### src/rtl/fhe_delay_line_pkg.sv
// Shared types and constants for the FHE ALU delay line.
package fhe_delay_line_pkg;

    localparam int unsigned FSIZE               = 32;
    localparam int unsigned FHE_DLY_MAX_DEFAULT = 16;

    typedef logic [FSIZE-1:0] lane_word_t;

endpackage

### src/rtl/fhe_delay_line_if.sv
// Valid-tagged sample stream into and out of the delay line.
interface fhe_delay_line_if
    import fhe_delay_line_pkg::*;
#(
    parameter int unsigned LANES     = 4,
    parameter int unsigned DATA_SIZE = FSIZE
);

    logic                         in_valid;
    logic [LANES*DATA_SIZE-1:0]   in_data;
    logic                         out_valid;
    logic [LANES*DATA_SIZE-1:0]   out_data;

    modport master (
        output in_valid,
        output in_data,
        input  out_valid,
        input  out_data
    );

    modport slave (
        input  in_valid,
        input  in_data,
        output out_valid,
        output out_data
    );

endinterface

### src/rtl/fhe_delay_line_ring_mem.sv
// Register ring of DEPTH entries; MSB of each entry is the valid tag.
// One write port, one combinational read port, bulk tag clear.
module delay_ring_mem
    import fhe_delay_line_pkg::*;
#(
    parameter int unsigned DEPTH = FHE_DLY_MAX_DEFAULT,
    parameter int unsigned WIDTH = 4 * FSIZE + 1,
    parameter int unsigned AW    = $clog2(DEPTH)
) (
    input  logic             clk,
    input  logic             rstn,
    input  logic             we,
    input  logic [AW-1:0]    waddr,
    input  logic [WIDTH-1:0] wdata,
    input  logic             clr_tags,
    input  logic [AW-1:0]    raddr,
    output logic [WIDTH-1:0] rdata
);

    logic [WIDTH-1:0] mem_q [DEPTH];
    logic [WIDTH-1:0] mem_d [DEPTH];

    // Tag clear and write are never requested together by the owner.
    always_comb begin
        for (int i = 0; i < int'(DEPTH); i++) begin
            mem_d[i] = mem_q[i];
            if (clr_tags) begin
                mem_d[i][WIDTH-1] = 1'b0;
            end
        end
        if (we) begin
            mem_d[waddr] = wdata;
        end
    end

    always_ff @(posedge clk or negedge rstn) begin
        if (!rstn) begin
            for (int i = 0; i < int'(DEPTH); i++) begin
                mem_q[i] <= '0;
            end
        end else begin
            for (int i = 0; i < int'(DEPTH); i++) begin
                mem_q[i] <= mem_d[i];
            end
        end
    end

    assign rdata = mem_q[raddr];

endmodule

### src/rtl/fhe_delay_line.sv
// Multi-lane programmable delay line: circular ring, stall, flush and delay reload.
// Output is a mux of ring registers selected by registered pointer and delay.
module fhe_delay_line
    import fhe_delay_line_pkg::*;
#(
    parameter int unsigned DATA_SIZE     = FSIZE,
    parameter int unsigned LANES         = 4,
    parameter int unsigned MAX_DELAY     = FHE_DLY_MAX_DEFAULT,
    parameter int unsigned DEFAULT_DELAY = 2,
    parameter int unsigned DLY_W         = $clog2(MAX_DELAY + 1)
) (
    input  logic               clk,
    input  logic               rstn,
    input  logic               en,
    input  logic               flush,
    input  logic               cfg_load,
    input  logic [DLY_W-1:0]   cfg_delay,
    fhe_delay_line_if.slave    bus,
    output logic [DLY_W-1:0]   delay_active,
    output logic [DLY_W-1:0]   occupancy,
    output logic               cfg_err
);

    localparam int unsigned DW    = LANES * DATA_SIZE;
    localparam int unsigned EW    = DW + 1;
    localparam int unsigned PTR_W = $clog2(MAX_DELAY);
    localparam int unsigned SUM_W = DLY_W + 1;

    logic [PTR_W-1:0] wptr_q,    wptr_d;
    logic [DLY_W-1:0] delay_q,   delay_d;
    logic [DLY_W-1:0] occ_q,     occ_d;
    logic             cfg_err_q, cfg_err_d;

    logic             ring_we;
    logic             ring_clr;
    logic [PTR_W-1:0] rd_idx;
    logic [SUM_W-1:0] rd_sum;
    logic [EW-1:0]    rd_entry;
    logic             dly_legal;
    logic             cfg_ok;

    assign dly_legal = (cfg_delay != '0) && (cfg_delay <= DLY_W'(MAX_DELAY));
    assign cfg_ok    = cfg_load && dly_legal;

    // Read slot is (wptr - D) mod MAX_DELAY; D == MAX_DELAY lands on the write slot.
    always_comb begin
        rd_sum = SUM_W'(wptr_q) + SUM_W'(MAX_DELAY) - SUM_W'(delay_q);
        if (rd_sum >= SUM_W'(MAX_DELAY)) begin
            rd_idx = PTR_W'(rd_sum - SUM_W'(MAX_DELAY));
        end else begin
            rd_idx = PTR_W'(rd_sum);
        end
    end

    // Priority: legal reload, then flush, then enabled advance.
    always_comb begin
        wptr_d    = wptr_q;
        delay_d   = delay_q;
        occ_d     = occ_q;
        cfg_err_d = cfg_load && !dly_legal;
        ring_we   = 1'b0;
        ring_clr  = 1'b0;
        if (cfg_ok) begin
            delay_d  = cfg_delay;
            occ_d    = '0;
            ring_clr = 1'b1;
        end else if (flush) begin
            occ_d    = '0;
            ring_clr = 1'b1;
        end else if (en) begin
            ring_we = 1'b1;
            wptr_d  = (wptr_q == PTR_W'(MAX_DELAY - 1)) ? '0 : wptr_q + PTR_W'(1);
            occ_d   = occ_q + DLY_W'(bus.in_valid) - DLY_W'(rd_entry[EW-1]);
        end
    end

    always_ff @(posedge clk or negedge rstn) begin
        if (!rstn) begin
            wptr_q    <= '0;
            delay_q   <= DLY_W'(DEFAULT_DELAY);
            occ_q     <= '0;
            cfg_err_q <= 1'b0;
        end else begin
            wptr_q    <= wptr_d;
            delay_q   <= delay_d;
            occ_q     <= occ_d;
            cfg_err_q <= cfg_err_d;
        end
    end

    delay_ring_mem #(
        .DEPTH (MAX_DELAY),
        .WIDTH (EW),
        .AW    (PTR_W)
    ) u_ring (
        .clk      (clk),
        .rstn     (rstn),
        .we       (ring_we),
        .waddr    (wptr_q),
        .wdata    ({bus.in_valid, bus.in_data}),
        .clr_tags (ring_clr),
        .raddr    (rd_idx),
        .rdata    (rd_entry)
    );

    assign bus.out_valid = rd_entry[EW-1];
    assign bus.out_data  = rd_entry[DW-1:0];
    assign delay_active  = delay_q;
    assign occupancy     = occ_q;
    assign cfg_err       = cfg_err_q;

endmodule
### src/flat_wrapper.sv
// flat-port wrapper written by rule: the top's interface ports become plain ports
module fhe_delay_line_flat import fhe_delay_line_pkg::*;
#(
    parameter int unsigned DATA_SIZE     = FSIZE,
    parameter int unsigned LANES         = 4,
    parameter int unsigned MAX_DELAY     = FHE_DLY_MAX_DEFAULT,
    parameter int unsigned DEFAULT_DELAY = 2,
    parameter int unsigned DLY_W         = $clog2(MAX_DELAY + 1)
)
  (clk, rstn, en, flush, cfg_load, cfg_delay, delay_active, occupancy, cfg_err, bus_in_valid, bus_in_data, bus_out_valid, bus_out_data);
  fhe_delay_line_if #(.LANES(LANES), .DATA_SIZE(DATA_SIZE)) bus_i ();
  input  logic clk;
  input  logic rstn;
  input  logic en;
  input  logic flush;
  input  logic cfg_load;
  input  logic [DLY_W-1:0] cfg_delay;
  output logic [DLY_W-1:0] delay_active;
  output logic [DLY_W-1:0] occupancy;
  output logic cfg_err;
  input wire logic [$bits(bus_i.in_valid)-1:0] bus_in_valid;
  input wire logic [$bits(bus_i.in_data)-1:0] bus_in_data;
  output wire logic [$bits(bus_i.out_valid)-1:0] bus_out_valid;
  output wire logic [$bits(bus_i.out_data)-1:0] bus_out_data;
  assign bus_i.in_valid = bus_in_valid;
  assign bus_i.in_data = bus_in_data;
  assign bus_out_valid = bus_i.out_valid;
  assign bus_out_data = bus_i.out_data;
  fhe_delay_line #(.DATA_SIZE(DATA_SIZE), .LANES(LANES), .MAX_DELAY(MAX_DELAY), .DEFAULT_DELAY(DEFAULT_DELAY), .DLY_W(DLY_W)) u_core (.clk(clk), .rstn(rstn), .en(en), .flush(flush), .cfg_load(cfg_load), .cfg_delay(cfg_delay), .bus(bus_i), .delay_active(delay_active), .occupancy(occupancy), .cfg_err(cfg_err));
endmodule
### config.mk
export PLATFORM = asap7
export DESIGN_NAME = fhe_delay_line_flat
export DESIGN_NICKNAME = d
export VERILOG_FILES = /design/src/rtl/fhe_delay_line_pkg.sv /design/src/rtl/fhe_delay_line_if.sv /design/src/rtl/fhe_delay_line_ring_mem.sv /design/src/rtl/fhe_delay_line.sv /design/src/flat_wrapper.sv
export SDC_FILE = /design/constraint.sdc
export NUM_CORES = 2
export LEC_CHECK = 0
export BUFFER_PORTS_ARGS = -buffer_cell BUFx2_ASAP7_75t_R
export CORE_UTILIZATION = 60
export CORNER = TC
export DETAILED_ROUTE_END_ITERATION = 12
export PLACE_DENSITY = 0.89
export SYNTH_ARGS = -nofsm -noshare
export SYNTH_HDL_FRONTEND = slang
export SYNTH_SLANG_ARGS = --single-unit
### constraint.sdc
# times in ps, capacitances in fF
create_clock -name clk -period 660 [get_ports clk]
set_input_delay 132 -clock clk [delete_from_list [all_inputs] [get_ports clk]]
set_output_delay 132 -clock clk [all_outputs]
set_load 2 [all_outputs]
==> results_tabular.tex <==
\begin{tabular}{lr}
\hline
Metric & Value \\
\hline
\multicolumn{2}{l}{\textbf{Die}} \\
\quad Overall die width & 53.1 um \\
\quad Die footprint & 2820 sq um \\
\quad I/O Pins & 279 \\
\quad Core footprint & 2590 sq um \\
\quad Die Y-Extent & 53.1 um \\
\quad Row count & 188 \\
\quad Starting Density & 0.604 \\
\multicolumn{2}{l}{\textbf{Final layout}} \\
\quad Design area & 1750 sq um \\
\quad Final Core Density & 0.676 \\
\quad Antenna cells & 0 \\
\quad Count of filler cells inserted in the layout & 11.0k \\
\quad Net total in the final layout & 13.0k \\
\quad Layout area overhead & 12.0\% \\
\quad Share of final-layout standard cells stronger than drive strength 1 & 0.212 \\
\multicolumn{2}{l}{\textbf{Synth}} \\
\quad Number of flip-flops and latches in the synthesized netlist & 2,079 \\
\quad Synth Flop Type & DFFASRHQNx1\_ASAP7\_75t\_R \\
\quad Post-synthesis cell type with the largest combined area & DFFASRHQNx1\_ASAP7\_75t\_R \\
\quad Most common cell in the synthesized netlist & AO21x1\_ASAP7\_75t\_R \\
\quad Post-synthesis cell type count & 37 \\
\quad Yosys top cell area share & 0.504 \\
\quad Sequential cell area fraction in the yosys report & 0.504 \\
\quad Share of flip-flops with an asynchronous set or reset after synthesis & 1.00 \\
\quad Count of mapped cells out of synthesis & 10.9k \\
\quad Total number of yosys warnings & 1 \\
\quad Largest cells by area after synthesis & DFFASRHQNx1\_ASAP7\_75t\_R, AO21x1\_ASAP7\_75t\_R, NOR2x1\_ASAP7\_75t\_R \\
\quad Top post-synthesis cells by count & AO21x1\_ASAP7\_75t\_R, DFFASRHQNx1\_ASAP7\_75t\_R, NOR2x1\_ASAP7\_75t\_R, BUFx2\_ASAP7\_75t\_R, OA211x2\_ASAP7\_75t\_R \\
\quad Syn Std Cell Area & 1560 sq um \\
\quad Synthesized area divided by synthesized cell count & 0.144 sq um \\
\multicolumn{2}{l}{\textbf{Outcome}} \\
\quad Run status & complete, but fails checks \\
\quad Violations in the final reports & negative setup slack \\
\multicolumn{2}{l}{\textbf{Timing}} \\
\quad Worst hold slack after final layout & 24.8 ps \\
\quad Clock Skew & 17.4 ps \\
\quad Post-route minimum period & 740 ps \\
\quad Final worst-path cycle share & 1.12 \\
\quad RSZ-0062 raised after global routing & true \\
\quad Number of slew-limit violations in the final report & 0 \\
\quad Setup violators final & 129 \\
\quad Worst path setup slack after routing & -80.1 ps \\
\quad Fin. Hold Viols & 0 \\
\quad Setup TNS & -5675 ps \\
\quad Slew at the pin closest to its max-slew limit & 319 ps \\
\quad Achievable frequency & 1350 MHz \\
\quad Max transition margin & 0.00195 \\
\multicolumn{2}{l}{\textbf{Critical path}} \\
\quad R2R setup slack & 114 ps \\
\quad Crit Path Max Fanout & 71 \\
\quad WP data required & 528 ps \\
\quad CP Launch Point & u\_core.delay\_active[0] \\
\quad Critical path class & register to output port \\
\quad CP Capture Type & output port \\
\quad Cells on worst reg2reg path & 15 \\
\quad Reg2reg start & u\_core.delay\_active[0] \\
\quad Critical path startpoint category & register \\
\quad Signal arrival time at the worst endpoint & 608 ps \\
\multicolumn{2}{l}{\textbf{Power and ir drop}} \\
\quad Pleak & 1210 nW \\
\quad Max VDD drop & 7.00 mV \\
\quad Power Total & 0.0251 W \\
\quad Power density over cell area & 14,300 nW/um\^{}2 \\
\multicolumn{2}{l}{\textbf{Clocking}} \\
\quad Clock Root Buffer & BUFx16f\_ASAP7\_75t\_R \\
\quad Worst-path clk slew & 17 ps \\
\quad H-tree lvl count & 3 \\
\quad Insertion delay to the later sink of the worst-skew pair & 114 ps \\
\quad Maximum buffer depth of the clock tree & 3 \\
\quad TritonCTS clock tree & built \\
\quad Number of hold buffers added after CTS & 0 \\
\quad Number of clock buffers inserted by TritonCTS & 108 \\
\quad Clock Sink Count & 2,079 \\
\multicolumn{2}{l}{\textbf{GRT}} \\
\quad GRT Total Usage & 0.165 \\
\quad Wire length of the first global-routing pass & 59,800 um \\
\quad Vias in the first global route & 102k \\
\quad Total grt overflow & 0 \\
\quad Pin count of the biggest net entering global routing & 112 \\
\multicolumn{2}{l}{\textbf{Min path}} \\
\quad Path category of the worst min-delay check & input port to async pin \\
\multicolumn{2}{l}{\textbf{Route}} \\
\quad Total Routed Length & 42,000 um \\
\quad Total DRC errors in the routed layout & 0 \\
\quad Residual antenna-violating net count after detailed routing & 0 \\
\quad DR vias & 116k \\
\quad Number of DRC violations after detailed-routing iteration 0 & 4,463 \\
\quad Drt pass-1 iters & 6 \\
\quad Final routed wire length divided by cell count & 3.11 um \\
\quad Per-cell via count in the routed design & 8.60 \\
\multicolumn{2}{l}{\textbf{Place}} \\
\quad Placed inst area & 1650 sq um \\
\quad Count of input and output buffers & 278 \\
\quad Detailed placement HPWL & 23,900 um \\
\quad GP Congestion & 0.588 \\
\multicolumn{2}{l}{\textbf{Run}} \\
\quad Maxcap violations & 0 \\
\hline
\end{tabular}
critical path, cell delays in order, from the launching register on:
cell	delay, ps
DFFASRHQNx1_ASAP7_75t_R	64
BUFx3_ASAP7_75t_R	30
XOR2x2_ASAP7_75t_R	36
BUFx3_ASAP7_75t_R	24
BUFx10_ASAP7_75t_R	26
BUFx10_ASAP7_75t_R	46
OA211x2_ASAP7_75t_R	71
OR3x1_ASAP7_75t_R	31
OA211x2_ASAP7_75t_R	36
AO21x2_ASAP7_75t_R	27
BUFx3_ASAP7_75t_R	20
state kept, by name, indices dropped and copies added (netlist names):
signal / count
u_core.u_ring.mem_q: 2064
u_core.delay_active: 5
u_core.occupancy: 5
u_core.wptr_q: 4
u_core.cfg_err: 1
kinds of logic (layout without fill, tap and decap cells):
family	after synthesis	after routing	share of synthesized area
adders and majority gates	1	1	0.000130
xor gates and xnor gates	13	14	0.00135
DFF	2079	2079	0.504
and+or+nand+nor	3428	3428	0.192
buffers and inverters	1526	1475	0.0660
other	1	2079	0.0000280
AOI/OAI and AO/OA	3833	3833	0.237
timing repair:
item	CTS	global route
setup endpoints to repair	129	129
cloned	14	55
resized for setup	132	263
pin swaps	35	135
setup buffers	16	87
power breakdown:
part           total, W  leakage, nW  switching (W)  internal (W)
clock           0.00330         95.6        0.00134       0.00196
combinational    0.0144          735        0.00679       0.00765
sequential      0.00736          384        0.00120       0.00616
worst paths after layout:
kind | end
hold / removal | u_core.u_ring.mem_q[199]
setup reg to reg | u_core.occupancy[1]
max in group asynchronous | u_core.u_ring.mem_q[1635]
min in group clk | u_core.cfg_err
setup / recovery | bus_out_data[69]
hold reg to reg | u_core.u_ring.mem_q[515]
metrics by stage:
step | cells | worst slack [ps]
3_5_place_dp | 13100 | 42.0
6_report | 13500 | -80.1
5_1_grt | 13500 | -81.4
2_1_floorplan | 13000 | 50.4
4_1_cts | 13300 | -45.9
3_3_place_gp | 13100 | 50.5
cell type report:
type	count	area [sq um]	share of cell area
Multi-Input combinational cell	7276	674	0.385
Clock inverter	28	3.57	0.00204
Tap cell	566	16.5	0.00942
Clock buffer	175	57.8	0.0330
Sequential cell	2079	788	0.450
Inverter	478	21.2	0.0121
Timing Repair inverter	1	0.117	0.0000666
Timing Repair Buffer	793	99.7	0.0569
Tie cell	2079	90.9	0.0519
layout by cell type, fill, tap and decap left out, drive strengths merged, types with 91 or more instances in the layout:
cell type	netlist	final
AO21	2698	2698
AND3	366	366
OA211	842	842
NAND2	418	418
BUF	1048	968
OAI21	91	91
INV	478	503
DFFASRHQN	2079	2079
AND2	420	420
OR3	163	163
NOR2	1713	1713
OR2	330	330
TIEHI	1	2079
AOI21	132	132
routing by layer:
metal  wire [um]  track usage  share of wire
M3         20800        0.343           0.50
M7            21     0.000351        0.00050
M4          9120       0.0533           0.22
M5          1380       0.0314          0.033
M2         10500        0.386           0.25
M6            69            0         0.0016
Power figures use the tool's default switching activity.
